### src/rtl/gbf_multibank_rd_ctrl.sv
// GBF multi-bank read controller: streams bank words round-robin into requesting RF buffers (optional GBF_STALL_CNT_EN adds stall_cnt).
// Latency: rf_we/rf_w_addr/rd_bank_sel follow gbf_en by 1 cycle; rf_send_finish pulses 1 cycle after the last rf_we.
// Backpressure: reads stall in WAIT_BANK while the current bank is EMPTY; RFs are served only while rf_need_data is high.
module gbf_multibank_rd_ctrl #(
  parameter int NUM_BANK          = 2,
  parameter int NUM_RF            = 2,
  parameter int GBF_ADDR_BITWIDTH = 5,
  parameter int GBF_DEPTH         = 32,
  parameter int RF_ADDR_BITWIDTH  = 2,
  parameter int RF_DEPTH          = 4,
  parameter int REUSE_BITWIDTH    = 4,
  localparam int BANK_SEL_W       = $clog2(NUM_BANK)
) (
  input  logic                                      clk,
  input  logic                                      reset,
  input  logic                                      start,
  input  logic                                      finish,
  input  logic [REUSE_BITWIDTH-1:0]                 cfg_reuse,
  input  logic [NUM_BANK-1:0]                       bank_ready,
  input  logic [NUM_BANK*(GBF_ADDR_BITWIDTH+1)-1:0] bank_len,
  input  logic [NUM_RF-1:0]                         rf_need_data,
  output logic [NUM_BANK-1:0]                       bank_need_data,
  output logic [NUM_BANK-1:0]                       gbf_en,
  output logic [GBF_ADDR_BITWIDTH-1:0]              gbf_addr,
  output logic [BANK_SEL_W-1:0]                     rd_bank_sel,
  output logic [NUM_RF-1:0]                         rf_we,
  output logic [RF_ADDR_BITWIDTH-1:0]               rf_w_addr,
  output logic [NUM_RF-1:0]                         rf_send_finish,
  output logic                                      busy
`ifdef GBF_STALL_CNT_EN
  ,
  output logic [31:0]                               stall_cnt
`endif
);

  localparam int LEN_W    = GBF_ADDR_BITWIDTH + 1;
  localparam int RF_SEL_W = (NUM_RF > 1) ? $clog2(NUM_RF) : 1;

  typedef enum logic [1:0] {IDLE, ARB, READ, WAIT_BANK} state_t;

  state_t                       state;
  logic [NUM_BANK-1:0]          bank_full;
  logic [LEN_W-1:0]             bank_len_q [NUM_BANK];
  logic [BANK_SEL_W-1:0]        cur;
  logic [GBF_ADDR_BITWIDTH-1:0] rd_ptr;
  logic [REUSE_BITWIDTH-1:0]    pass_cnt;
  logic [REUSE_BITWIDTH-1:0]    reuse_q;
  logic [RF_SEL_W-1:0]          rr_ptr;
  logic [RF_SEL_W-1:0]          grant;
  logic [RF_ADDR_BITWIDTH-1:0]  word_cnt;
  logic [NUM_RF-1:0]            rf_mask;
  logic [NUM_RF-1:0]            last_q;

  logic                         rd_fire;
  logic [LEN_W-1:0]             cur_len;
  logic                         ptr_wrap;
  logic                         pass_done;
  logic                         bank_free;
  logic                         xfer_last;
  logic [BANK_SEL_W-1:0]        cur_nxt;
  logic                         arb_found;
  logic [RF_SEL_W-1:0]          arb_idx;

  assign rd_fire   = (state == READ);
  assign cur_len   = bank_len_q[cur];
  assign ptr_wrap  = rd_fire && ({1'b0, rd_ptr} == cur_len - 1'b1);
  assign pass_done = (pass_cnt == reuse_q - 1'b1);
  assign bank_free = ptr_wrap && pass_done;
  assign xfer_last = rd_fire && (word_cnt == RF_ADDR_BITWIDTH'(RF_DEPTH - 1));
  assign cur_nxt   = (cur == BANK_SEL_W'(NUM_BANK - 1)) ? '0 : cur + 1'b1;

  assign gbf_en         = rd_fire ? (NUM_BANK'(1) << cur) : '0;
  assign gbf_addr       = rd_ptr;
  assign busy           = (state != IDLE);
  assign bank_need_data = ~bank_full;

  // Round-robin search starting at rr_ptr over unmasked requesters.
  always_comb begin : arb
    int idx;
    idx       = 0;
    arb_found = 1'b0;
    arb_idx   = '0;
    for (int i = 0; i < NUM_RF; i++) begin
      idx = int'(rr_ptr) + i;
      if (idx >= NUM_RF) idx = idx - NUM_RF;
      if (!arb_found && rf_need_data[idx] && !rf_mask[idx]) begin
        arb_found = 1'b1;
        arb_idx   = RF_SEL_W'(idx);
      end
    end
  end

  always_ff @(posedge clk or negedge reset) begin
    if (!reset) begin
      state          <= IDLE;
      bank_full      <= '0;
      for (int b = 0; b < NUM_BANK; b++) bank_len_q[b] <= '0;
      cur            <= '0;
      rd_ptr         <= '0;
      pass_cnt       <= '0;
      reuse_q        <= '0;
      rr_ptr         <= '0;
      grant          <= '0;
      word_cnt       <= '0;
      rf_mask        <= '0;
      last_q         <= '0;
      rf_we          <= '0;
      rf_w_addr      <= '0;
      rd_bank_sel    <= '0;
      rf_send_finish <= '0;
    end else begin
      rf_we          <= '0;
      last_q         <= '0;
      rf_send_finish <= last_q;
      if (rd_fire) begin
        rf_we       <= NUM_RF'(1) << grant;
        rf_w_addr   <= word_cnt;
        rd_bank_sel <= cur;
        if (xfer_last) last_q <= NUM_RF'(1) << grant;
      end

      // A bank being freed is still FULL this cycle, so its bank_ready is dropped.
      for (int b = 0; b < NUM_BANK; b++) begin
        if (bank_ready[b] && !bank_full[b] &&
            bank_len[b*LEN_W +: LEN_W] != '0 &&
            bank_len[b*LEN_W +: LEN_W] <= LEN_W'(GBF_DEPTH)) begin
          bank_full[b]  <= 1'b1;
          bank_len_q[b] <= bank_len[b*LEN_W +: LEN_W];
        end
      end
      if (bank_free) bank_full[cur] <= 1'b0;

      // Mask from the end of a transfer so the same RF is not regranted before it drops its request.
      for (int r = 0; r < NUM_RF; r++) begin
        if (xfer_last && grant == RF_SEL_W'(r)) rf_mask[r] <= 1'b1;
        else if (!rf_need_data[r])             rf_mask[r] <= 1'b0;
      end

      case (state)
        IDLE: begin
          if (start) begin
            state   <= ARB;
            reuse_q <= (cfg_reuse == '0) ? REUSE_BITWIDTH'(1) : cfg_reuse;
          end
        end
        ARB: begin
          if (arb_found) begin
            grant    <= arb_idx;
            word_cnt <= '0;
            state    <= bank_full[cur] ? READ : WAIT_BANK;
          end
        end
        READ: begin
          if (ptr_wrap) begin
            rd_ptr <= '0;
            if (pass_done) begin
              pass_cnt <= '0;
              cur      <= cur_nxt;
            end else begin
              pass_cnt <= pass_cnt + 1'b1;
            end
          end else begin
            rd_ptr <= rd_ptr + 1'b1;
          end
          if (xfer_last) begin
            state  <= ARB;
            rr_ptr <= (grant == RF_SEL_W'(NUM_RF - 1)) ? '0 : grant + 1'b1;
          end else begin
            word_cnt <= word_cnt + 1'b1;
            if (bank_free && !bank_full[cur_nxt]) state <= WAIT_BANK;
          end
        end
        WAIT_BANK: begin
          if (bank_full[cur]) state <= READ;
        end
        default: state <= IDLE;
      endcase

      if (finish) begin
        state          <= IDLE;
        bank_full      <= '0;
        rf_mask        <= '0;
        rf_we          <= '0;
        last_q         <= '0;
        rf_send_finish <= '0;
        cur            <= '0;
        rd_ptr         <= '0;
        pass_cnt       <= '0;
        word_cnt       <= '0;
        rr_ptr         <= '0;
      end
    end
  end

`ifdef GBF_STALL_CNT_EN
  always_ff @(posedge clk or negedge reset) begin
    if (!reset) begin
      stall_cnt <= '0;
    end else if (state == IDLE && start) begin
      stall_cnt <= '0;
    end else if ((state == WAIT_BANK || (state == ARB && |rf_need_data && !bank_full[cur]))
                 && stall_cnt != '1) begin
      stall_cnt <= stall_cnt + 1'b1;
    end
  end
`endif

endmodule

### config.mk
export PLATFORM = ihp-sg13g2
export DESIGN_NAME = gbf_multibank_rd_ctrl
export DESIGN_NICKNAME = d
export VERILOG_FILES = /design/src/rtl/gbf_multibank_rd_ctrl.sv
export SDC_FILE = /design/constraint.sdc
export NUM_CORES = 1
export LEC_CHECK = 0
export ABC_AREA = 1
export BUFFER_PORTS_ARGS = -buffer_cell sg13g2_buf_2
export CORE_MARGIN = 22
export CORE_UTILIZATION = 45
export CTS_CLUSTER_DIAMETER = 40
export DETAILED_ROUTE_END_ITERATION = 8
export PLACE_DENSITY = 0.68
export REMOVE_ABC_BUFFERS = 1
export SLEW_MARGIN = 20
export SYNTH_ARGS = -nofsm -noshare
export SYNTH_HDL_FRONTEND = slang
export SYNTH_SLANG_ARGS = --single-unit
### constraint.sdc
create_clock -name clk -period 1.43 [get_ports clk]
set_clock_uncertainty 0.1 [all_clocks]
set_input_delay 0.143 -clock clk [delete_from_list [all_inputs] [get_ports clk]]
set_output_delay 0.143 -clock clk [all_outputs]
set_load 0.01 [all_outputs]
After elaboration in Yosys (flattened, before gate mapping)
Cells that the tools add are included.
Widths: inputs -> output; s select.
Storage, ports and cells
  register bits after elaboration: 45
  input port bits: 24
  output and inout port bits: 17
  word-level logic and storage cells: 169
Operators by class
  add/sub/neg operators: 10
  order comparisons: 10
  equality and inequality tests: 13
  shift operators: 2
  multiplexer cells: 72
  bitwise operators: 5
  reduce and logical (&&, ||, !) cells: 39
Operator list (number)
  $lt 32x3->1 const B: 2
  $mux 32: 2
  $mux 2: 19
  $mux 1: 37
  $mux 4: 5
  $mux 6: 3
  $logic_and 1x1->1: 16
  $mux 5: 3
  $le 6x6->1 const B: 2
  $ne 3x3->1 const B: 4
  $reduce_bool 6->1: 2
  $reduce_bool 2->1: 5
  $pmux 2 s4: 1
  $reduce_and 2->1: 4
  $eq 2x2->1 const B: 3
  $eq 5x6->1: 1
  $logic_not 1->1: 6
  $ne 3x2->1 const B: 2
  $reduce_and 3->1: 2
  $sub 6x1->6 const B: 1
  $add 5x1->5 const B: 1
  $add 4x1->4 const B: 1
  $eq 4x4->1: 1
  $ge 2x2->1 const B: 2
  22 further kinds: 26

Depth between registers and ports, before layout
Gate-level depths: netlist of run 1.
  depth after elaboration: 15
  mapped depth: 17
  depth with buffers taken out: 16

Worst setup path before layout of run 1
No wires, ideal clock.
  path kind: register to register
  from: register cur
  to: register pass_cnt[1]
  setup time: 0.118 ns
  arrival time: 1.354 ns
  data required time: 1.212 ns
  setup slack: -0.142 ns
  cell stages (with the launch flop): 11
  path buffers: 1
  clock period less this slack: 1.572 ns
  cell sequence: dfrbpq_1 > buf_8 > o21ai_1 > nand4_1 > xnor2_1 > nand4_1 > nand2_2 > inv_2 > nor2_2 > xnor2_1 > nor2_1
Between the ends
  word-level cells in the longest chain between the ends: 9
RTL lines
  start: declaration: line 44  | logic [BANK_SEL_W-1:0] cur;
  start signal: assignment: line 158  | cur <= cur_nxt;
  $not 1->2 (not written as such): line 65  | assign cur_len = bank_len_q[cur];
  $mux 6 (not written as such) (3 in a row): line 65
  $sub 6x1->6: line 66  | assign ptr_wrap = rd_fire && ({1'b0, rd_ptr} == cur_len - 1'b1);
  $eq 5x6->1: line 66
  $logic_and 1x1->1: line 66
  $reduce_bool 2->1 (no source line)
  $reduce_and 2->1 (no source line)
  end signal: assignment: line 160  | pass_cnt <= pass_cnt + 1'b1;
  end: declaration: line 46  | logic [REUSE_BITWIDTH-1:0] pass_cnt;
No other way between the ends. The select of a mux whose other input is x is not followed.
A chain may end at the register's enable or synchronous reset.

Worst setup path after layout of run 1
  from: register cur
  to: register state[1]
Between the ends
  word-level cells in the longest chain between the ends: 11
  elaborated cells on any way between the ends: 19
  those cells by class: add/sub (2); eq/ne (3); mux (8); bitwise (1); reduce/logical (5)
RTL lines
  $not 1->2 (not written as such): line 65
  $mux 6 (not written as such) (3 in a row): line 65
  $sub 6x1->6: line 66
  $eq 5x6->1: line 66
  $logic_and 1x1->1: line 66
  $logic_and 1x1->1: line 68  | assign bank_free = ptr_wrap && pass_done;
  $logic_and 1x1->1: line 170  | if (bank_free && !bank_full[cur_nxt]) state <= WAIT_BANK;
  $ne 4x2->1 (no source line)
  $reduce_and 4->1 (no source line) (*)
  end signal: assignment: line 150  | state <= bank_full[cur] ? READ : WAIT_BANK;
  end: declaration: line 41  | state_t state;
Every way passes the cells marked *; elsewhere a longest branch is shown, timed or not. The select of a mux whose other input is x is not followed.

==> impl_metrics.yaml, run 1 <==
cts:
  htreeDepth: 3
  cts_buffers: 9
  cts-root-buf: "buf_4"
  clock_path_buffers: 2
  tritoncts: "built"
  clk_pin_slew_ps: 40
  clk_latency_ps: 230
  cts_num_sinks: 45
power:
  clockPowerShare_pct: 14.1
  leakagePower_uw: 0.253
  power_density_mw_per_mm2: 633
  finalPower_uw: 3510
  pwr-share-seq_pct: 61.2
  intPower_uw: 2680
  combPwrFrac_pct: 24.6
  power.switching_uw: 826
  swShare_pct: 23.5
  ir_drop_mv: 6.82
run:
  max_cap_violations: 0
final_layout:
  insertedDiodeCount: 0
  finish.net_count: 427
  fin_util_pct: 60.5
  fin_cells: 404
  areaGrowthSynthToFinish_pct: 30.7
  drive_gt1_share_pct: 21.8
  nFillCells: 510
setup_path:
  worstSetupPathType: "register to register"
  end_kind: "register"
  critPathLaunchType: "register"
  crit_fanout: 8
  worstPathRequired_ps: 1450
  critPathArrivalTime_ps: 1650
synth:
  syn_area_mm2: 0.00424
  yosys.area.top_type_share_pct: 51.9
  yosysMostFrequentCell: "nand2_1"
  syn_avg_cell_area_um2: 15.3
  synth_top_cells_by_count: "nand2_1 (51), dfrbpq_1 (45), inv_1 (37)"
  synthTopCellsByArea: "dfrbpq_1 (52%), nand2_1 (8.7%), xnor2_1 (5.1%), nor2_1 (4.8%), inv_1 (4.7%)"
  yosysTopAreaCell: "dfrbpq_1"
  ys_warn_count: 1
  seq_area_frac_synth_pct: 51.9
  synth_cell_types: 27
  ys_ff_latch: 45
  synth_flop_cell: "dfrbpq_1"
  syn_inst: 278
place:
  post-place-ws_ps: -246
  gp_congestion: 0.510
  port_buffers: 40
  dp_hpwl_mm: 6.18
  dpl.cell_count: 355
detailed_routing:
  metal4_length_um: 329
  dr_wl_metal3_mm: 3.34
  drc: 0
  metal2_length_mm: 4.69
  wl_mm: 8.36
  first_pass_iters: 4
  vias: 2162
  wire_per_inst_um: 20.7
  ant_nets: 0
  viasPerCell: 5.35
  dr.first_iter.drc_count: 148
floorplanning:
  coreArea_mm2: 0.00916
  die_w_um: 141
  die_h_um: 141
  io_pins: 41
  rows: 25
  start_util_pct: 46.3
  tap_cells: 0
  die-area_mm2: 0.0199
global_routing:
  antenna_found_initial: 0
  grt_max_degree: 9
  grt_use_metal3_pct: 8.51
  grt_overflow: 0
  grt_use_metal2_pct: 17.0
  track_usage_pct: 6.13
  busiest_layer: "Metal2"
  grt_pass1_vias: 2199
  grtUsagemetal4_pct: 0.119
  grt_pass1_wl_mm: 13.5
sta:
  setup_ws_ps: -201
  max_freq_mhz: 613
  drv_fanout: 0
  slew_viol_final: 0
  fin_crit_sh_pct: 114
  rsz0062_at_grt: "yes"
  hold_violations: 0
  slew-limit-headroom_pct: 90.8
  finalSetupViolCount: 14
  fin_setup_tns_ps: -2330
  fin_crit_ps: 1630
  tightest_slew_ps: 231
run_status:
  violations: "negative setup slack"
  status: "finished with violations"
worst_hold_path:
  hold_path_class: "primary input to register"
## final timing paths
kind                                           from                           to  slack [ps]  cells after the start
worst max register to register      cur$_DFFE_PN0P_         state[1]$_DFFE_PN0P_        -200                     14
min in group asynchronous                     reset       reuse_q[2]$_DFFE_PN0P_          50                      1
worst min register to register  last_q[0]$_DFF_PN0_  rf_send_finish[0]$_DFF_PN0_         160                      1
worst max-delay path                cur$_DFFE_PN0P_         state[1]$_DFFE_PN0P_        -200                     14
worst min-delay path                    bank_len[5]   bank_len_q[11]$_DFFE_PN0P_          20                      3
max in group asynchronous                     reset   bank_len_q[11]$_DFFE_PN0P_         770                      3
## critical path, stage by stage, from the launching register on
cell and delay (ps):
dfrbpq_2 210, buf_8 90, buf_1 100, nand2_1 70, nand2b_1 70, nand4_1 110
buf_2 120, xnor2_1 130, nand2_2 80, nor3_2 100, nand3_1 90, nand3_1 80
nand2_1 80, nand2_1 40, nand2_1 50
## per-layer routing
metal,share of wire [%],up-vias
Metal1,-,1179
Metal3,40,56
Metal4,3.9,0
Metal2,56,927
Metal5,0,-
## power by group through the flow
stage	sequential (uW)	combinational (uW)	clock, uW
floorplan	2150	493	0
global placement	2160	754	0
detailed placement	2170	769	0
CTS	2150	845	521
global route	2170	974	555
finish	2150	865	496
## cells by family after synthesis
family          Yosys count  synth area share [%]
buf+inv                  44                  6.46
simple gates            130                  25.4
compound gates           38                  8.59
mux                       5                  2.14
xor+xnor                 16                  5.47
flops                    45                  51.9
## what timing repair did
action | in CTS | in global routing
endpoints found under the setup margin | 15 | 21
hold buffers | 16 | 0
hold endpoints to repair | 17 | 0
pin swaps | 11 | 11
setup buffers | 15 | 8
resized for setup | 18 | 6
## metrics by stage
step / hold WS, ps / cell area [um^2]
after global placement: 148 / 4870
after floorplan: 95.8 / 4190
after CTS: 4.80 / 5470
after global routing: 5.54 / 5550
after detailed placement: 154 / 4870
final: 22.1 / 5550
## sequential cells by signal, indices dropped and copies added (netlist names)
signal          cells
bank_len_q         12
gbf_addr            5
pass_cnt            4
reuse_q             4
bank_full           2
last_q              2
rf_mask             2
rf_send_finish      2
rf_w_addr           2
rf_we               2
state               2
word_cnt            2
cur                 1
grant               1
rd_bank_sel         1
rr_ptr              1
## cells in the final DEF, fill, tap and decap left out, types with 4 or more instances in the layout
cell | Yosys | layout
a21oi_1 | 11 | 8
buf_1 | 3 | 51
buf_2 | 1 | 50
buf_4 | 0 | 9
dfrbpq_1 | 45 | 44
dlygate4sd3_1 | 0 | 16
inv_1 | 37 | 39
mux2_1 | 5 | 5
nand2_1 | 51 | 42
nand2_2 | 4 | 13
nand2b_1 | 5 | 5
nand3_1 | 21 | 21
nand4_1 | 5 | 5
nor2_1 | 28 | 25
nor2_2 | 2 | 5
nor2b_1 | 4 | 4
nor3_1 | 5 | 4
o21ai_1 | 22 | 22
xnor2_1 | 15 | 15
## final cells by class
cell class	instances	area (um^2)	share of cell area, %
inverter	39	229	4.12
clock buffer	9	131	2.36
sequential	45	2210	39.8
timing repair buffer	119	1130	20.4
multi-input combinational	189	1830	33.0
clock inverter	3	16.3	0.294
No activity file was read; power rests on OpenSTA's default activity.
==> inputs of run 2 (changes only) <==
--- a/config.mk
+++ b/config.mk
@@ -13,6 +13,7 @@
 export DETAILED_ROUTE_END_ITERATION = 8
 export PLACE_DENSITY = 0.68
 export REMOVE_ABC_BUFFERS = 1
+export SKIP_CTS_REPAIR_TIMING = 1
 export SLEW_MARGIN = 20
 export SYNTH_ARGS = -nofsm -noshare
 export SYNTH_HDL_FRONTEND = slang
==> impl_metrics.yaml, run 2 (synthesis gave the netlist of run 1 again) <==
final_layout:
  finish.net_count: 410
  nFillCells: 522
  fin_util_pct: 58.8
  insertedDiodeCount: 0
  final_cell_mix: "buf_2 (50), nand2_1 (46), dfrbpq_1 (44)"
  areaGrowthSynthToFinish_pct: 26.8
  mostFrequentLayoutCell: "buf_2"
  largest_reg_flops: 12
  drive_gt1_share_pct: 22.0
  largest-register: "bank_len_q"
detailed_routing:
  ant_nets: 0
  wl_mm: 8.08
  viasPerCell: 5.45
  first_pass_iters: 4
  dr.first_iter.drc_count: 121
  wire_per_inst_um: 20.9
  drc: 0
  vias: 2109
sta:
  hold_violations: 0
  drv_fanout: 0
  rsz0062_at_grt: "yes"
  fin_crit_sh_pct: 118
  finalSetupViolCount: 14
  fin_crit_ps: 1690
  slew-limit-headroom_pct: 90.6
  max_freq_mhz: 590
  tightest_slew_ps: 235
  slew_viol_final: 0
  setup_ws_ps: -264
setup_path:
  worst_r2r_endpoint: "state[1]$_DFFE_PN0P_"
  critPathArrivalTime_ps: 1710
  crit_path_cell_trace: "buf_8 > inv_8 > nand2_2 > nand2_2 > nor2_2 > nand4_1 > buf_2 > nand2_1 > nand2_2 > nand2_2 > nand2_2 > nor3_2 > nand3_1 > nand3_1 > nand2_1 > nand2_1 > nand2_1"
  critPathLaunchType: "register"
  worstPathRequired_ps: 1440
  worstSetupPathType: "register to register"
  crit_fanout: 5
  cp_common_cell: "nand2_2"
  path_delay_family: "simple AND/OR/NAND/NOR gates"
  slowest_delay_ps: 210
  worst_r2r_path_depth: 17
  cp_slowest_cell: "dfrbpq_2"
  r2r_setup_slack_ps: -260
  cp_num_buf_inv: 3
  end_kind: "register"
  r2r_start: "cur$_DFFE_PN0P_"
cts:
  clk_pin_slew_ps: 50
  htreeDepth: 3
  clk_latency_ps: 230
  tritoncts: "built"
  clock_path_buffers: 2
  cts_buffers: 9
  cts-root-buf: "buf_4"
  cts_num_sinks: 45
power:
  ir_drop_mv: 6.53
  intPower_uw: 2670
  swShare_pct: 23.5
  leakagePower_uw: 0.260
  combPwrFrac_pct: 24.0
  power.switching_uw: 820
  power_density_mw_per_mm2: 647
  pwr-share-seq_pct: 61.5
  clockPowerShare_pct: 14.4
floorplanning:
  tap_cells: 0
  rows: 25
  die-area_mm2: 0.0199
  coreArea_mm2: 0.00916
  die_w_um: 141
  die_h_um: 141
  start_util_pct: 46.3
  io_pins: 41
place:
  dp_hpwl_mm: 6.18
  port_buffers: 40
  post-place-ws_ps: -246
  gp_congestion: 0.510
global_routing:
  antenna_found_initial: 0
  grt_max_degree: 9
  grt_pass1_vias: 2053
  track_usage_pct: 5.64
  grt_overflow: 0
  grt_pass1_wl_mm: 12.5
run_status:
  status: "finished with violations"
  violations: "negative setup slack"
worst_hold_path:
  hold_end: "bank_len_q[7]$_DFFE_PN0P_"
  min_from: "bank_len[1]"
  hold_path_class: "primary input to register"
  hold_depth: 3
run:
  max_cap_violations: 0
run 2: cell types whose count changed in the layout (fill, tap and decap cells not counted), sizes merged:
| cell | delta |
|---|---|
| dlygate4sd3 | -5 |
| buf | -12 |
run 2: worst max-delay path by stage:
stage	to	from	cells past startpoint	slack, ps
after floorplan	pass_cnt[1]$_DFFE_PN0P_	cur$_DFFE_PN0P_	12	-250
after global placement	state[1]$_DFFE_PN0P_	cur$_DFFE_PN0P_	14	-130
after detailed placement	state[1]$_DFFE_PN0P_	cur$_DFFE_PN0P_	14	-250
after CTS	state[1]$_DFFE_PN0P_	cur$_DFFE_PN0P_	14	-260
after global routing	state[1]$_DFFE_PN0P_	cur$_DFFE_PN0P_	17	-380
final	state[1]$_DFFE_PN0P_	cur$_DFFE_PN0P_	17	-260
run 2: power by group through the flow:
stage          Clock [uW]  Sequential (uW)  Combinational (uW)
4_1_cts               521             2150                 773
2_1_floorplan           0             2150                 493
3_3_place_gp            0             2160                 754
3_5_place_dp            0             2170                 769
6_report              503             2140                 838
5_1_grt               557             2170                 944
run 2: per-layer routing:
metal	GRT usage [%]	routed length [um]
Metal2	14.8	4520
Metal3	8.53	3330
Metal4	0.0712	201
Metal5	0	31
run 2: worst min-delay path, delay by kind of cell:
kind            cells  cell delay [ps]
compound gates      1               60
buf+inv             2              100
run 2: area by class of cell:
type | instances | area [um^2] | area share, %
sequential | 45 | 2210 | 41.0
timing repair buffer | 102 | 980 | 18.2
clock inverter | 3 | 16.3 | 0.303
multi-input combinational | 189 | 1820 | 33.9
inverter | 39 | 227 | 4.21
clock buffer | 9 | 131 | 2.43
run 2: through the flow:
step / setup TNS, ps / total power, uW / instance area, um^2 / std cells / hold WS [ps]
after global routing: -4220 / 3670 / 5380 / 387 / 2.45
after CTS: -3020 / 3440 / 5020 / 367 / -50.7
after floorplan: -1970 / 2640 / 4190 / 273 / 95.8
after detailed placement: -2820 / 2930 / 4870 / 355 / 154
final: -2980 / 3490 / 5380 / 387 / 7.18
after global placement: -1320 / 2910 / 4870 / 355 / 148
==> inputs of run 3 (changes only) <==
--- a/config.mk
+++ b/config.mk
@@ -18,3 +18,4 @@
 export SYNTH_ARGS = -nofsm -noshare
 export SYNTH_HDL_FRONTEND = slang
 export SYNTH_SLANG_ARGS = --single-unit
+export TNS_END_PERCENT = 1
==> impl_metrics.yaml, run 3 (synthesis gave the netlist of run 1 again) <==
setup_path:
  end_kind: "register"
  crit_fanout: 5
  worstPathRequired_ps: 1440
  critPathLaunchType: "register"
  critPathArrivalTime_ps: 1710
  worstSetupPathType: "register to register"
  r2r_start: "cur$_DFFE_PN0P_"
  cp-startpoint: "cur$_DFFE_PN0P_"
run_status:
  violations: "negative setup slack"
  status: "finished with violations"
final_layout:
  fin_cells: 385
  fin_util_pct: 58.3
  mostFrequentLayoutCell: "buf_2"
  multi_input_area_mm2: 0.00181
  regArea_mm2: 0.00221
  largest-register: "bank_len_q"
  areaGrowthSynthToFinish_pct: 26.0
  drive_gt1_share_pct: 21.3
  insertedDiodeCount: 0
  nFillCells: 521
  largest_reg_flops: 12
  final_cell_mix: "buf_2 (49), nand2_1 (46), dfrbpq_1 (44)"
  finish.net_count: 408
sta:
  slew_viol_final: 0
  tightest_slew_ps: 235
  setup_ws_ps: -264
  drv_fanout: 0
  rsz0062_at_grt: "yes"
  fin_crit_ps: 1690
  fin_setup_tns_ps: -2820
  fin_crit_sh_pct: 118
  slew-limit-headroom_pct: 90.6
  finalSetupViolCount: 14
  max_freq_mhz: 590
  hold_violations: 0
detailed_routing:
  dr.first_iter.drc_count: 104
  ant_nets: 0
  first_pass_iters: 4
  viasPerCell: 5.49
  wire_per_inst_um: 21.0
  vias: 2112
  drc: 0
  wl_mm: 8.08
floorplanning:
  start_util_pct: 46.3
  die-area_mm2: 0.0199
  coreArea_mm2: 0.00916
  die_w_um: 141
  rows: 25
  io_pins: 41
  die_h_um: 141
  tap_cells: 0
place:
  dpl.cell_count: 355
  port_buffers: 40
  post-place-ws_ps: -246
  gp_congestion: 0.510
  dp_hpwl_mm: 6.18
run:
  max_cap_violations: 0
cts:
  clock_path_buffers: 2
  clk_latency_ps: 230
  tritoncts: "built"
  cts_num_sinks: 45
  cts_buffers: 9
  cts-root-buf: "buf_4"
  htreeDepth: 3
  clk_pin_slew_ps: 50
global_routing:
  grt_pass1_wl_mm: 12.5
  grt_overflow: 0
  grt_pass1_vias: 2053
  grt_max_degree: 9
  track_usage_pct: 5.64
  antenna_found_initial: 0
power:
  power_density_mw_per_mm2: 650
  clockPowerShare_pct: 14.5
  power.switching_uw: 816
  ir_drop_mv: 6.26
  leakagePower_uw: 0.263
  swShare_pct: 23.5
  pwr-share-seq_pct: 61.8
  intPower_uw: 2660
  finalPower_uw: 3470
  combPwrFrac_pct: 23.7
worst_hold_path:
  hold_path_class: "primary input to register"
  min_from: "bank_len[1]"
-- run 3: stage by stage --
| stage | area, um^2 | hold WS, ps |
|---|---|---|
| floorplan | 4190 | 95.8 |
| global placement | 4870 | 148 |
| detailed placement | 4870 | 154 |
| CTS | 5020 | -50.7 |
| global route | 5350 | 6.72 |
| finish | 5350 | 8.65 |
-- run 3: path summary, 6_finish.rpt --
check | end | slack [ps] | cells past startpoint
worst max-delay path | state[1]$_DFFE_PN0P_ | -260 | 17
worst min-delay path | bank_len_q[7]$_DFFE_PN0P_ | 9 | 3
worst max register to register | state[1]$_DFFE_PN0P_ | -260 | 17
worst min register to register | rf_send_finish[0]$_DFF_PN0_ | 160 | 1
max in group asynchronous | bank_len_q[6]$_DFFE_PN0P_ | 760 | 3
min in group asynchronous | reuse_q[1]$_DFFE_PN0P_ | 50 | 1
-- run 3: routing by layer --
layer | GRT usage [%] | wire length (um) | vias up
Metal5 | 0 | 0 | -
Metal3 | 8.53 | 3300 | 52
Metal2 | 14.8 | 4480 | 921
Metal1 | - | - | 1139
Metal4 | 0.0712 | 296 | 0
-- run 3: power by group through the flow --
stage	Clock (uW)	Sequential [uW]	Combinational, uW
6_report	505	2150	822
5_1_grt	556	2170	929
4_1_cts	521	2150	773
3_5_place_dp	0	2170	769
3_3_place_gp	0	2160	754
2_1_floorplan	0	2150	493
-- run 3: critical path: stages, from the launching register on --
cell and delay [ps]:
dfrbpq_2 210, buf_8 80, inv_8 20, nand2_2 30, nand2_2 60, nor2_2 120, nand4_1 150, buf_2 120
nand2_1 50, nand2_2 50, nand2_2 50, nand2_2 50, nor3_2 130, nand3_1 90, nand3_1 80, nand2_1 80
nand2_1 40, nand2_1 40
-- run 3: cell type report --
type / count / area share, %
clock inverters: 3 / 0.305
multi-input cells: 189 / 33.9
flip-flops and latches: 45 / 41.3
repair buffers: 100 / 17.9
inverters: 39 / 4.24
clock buffers: 9 / 2.44
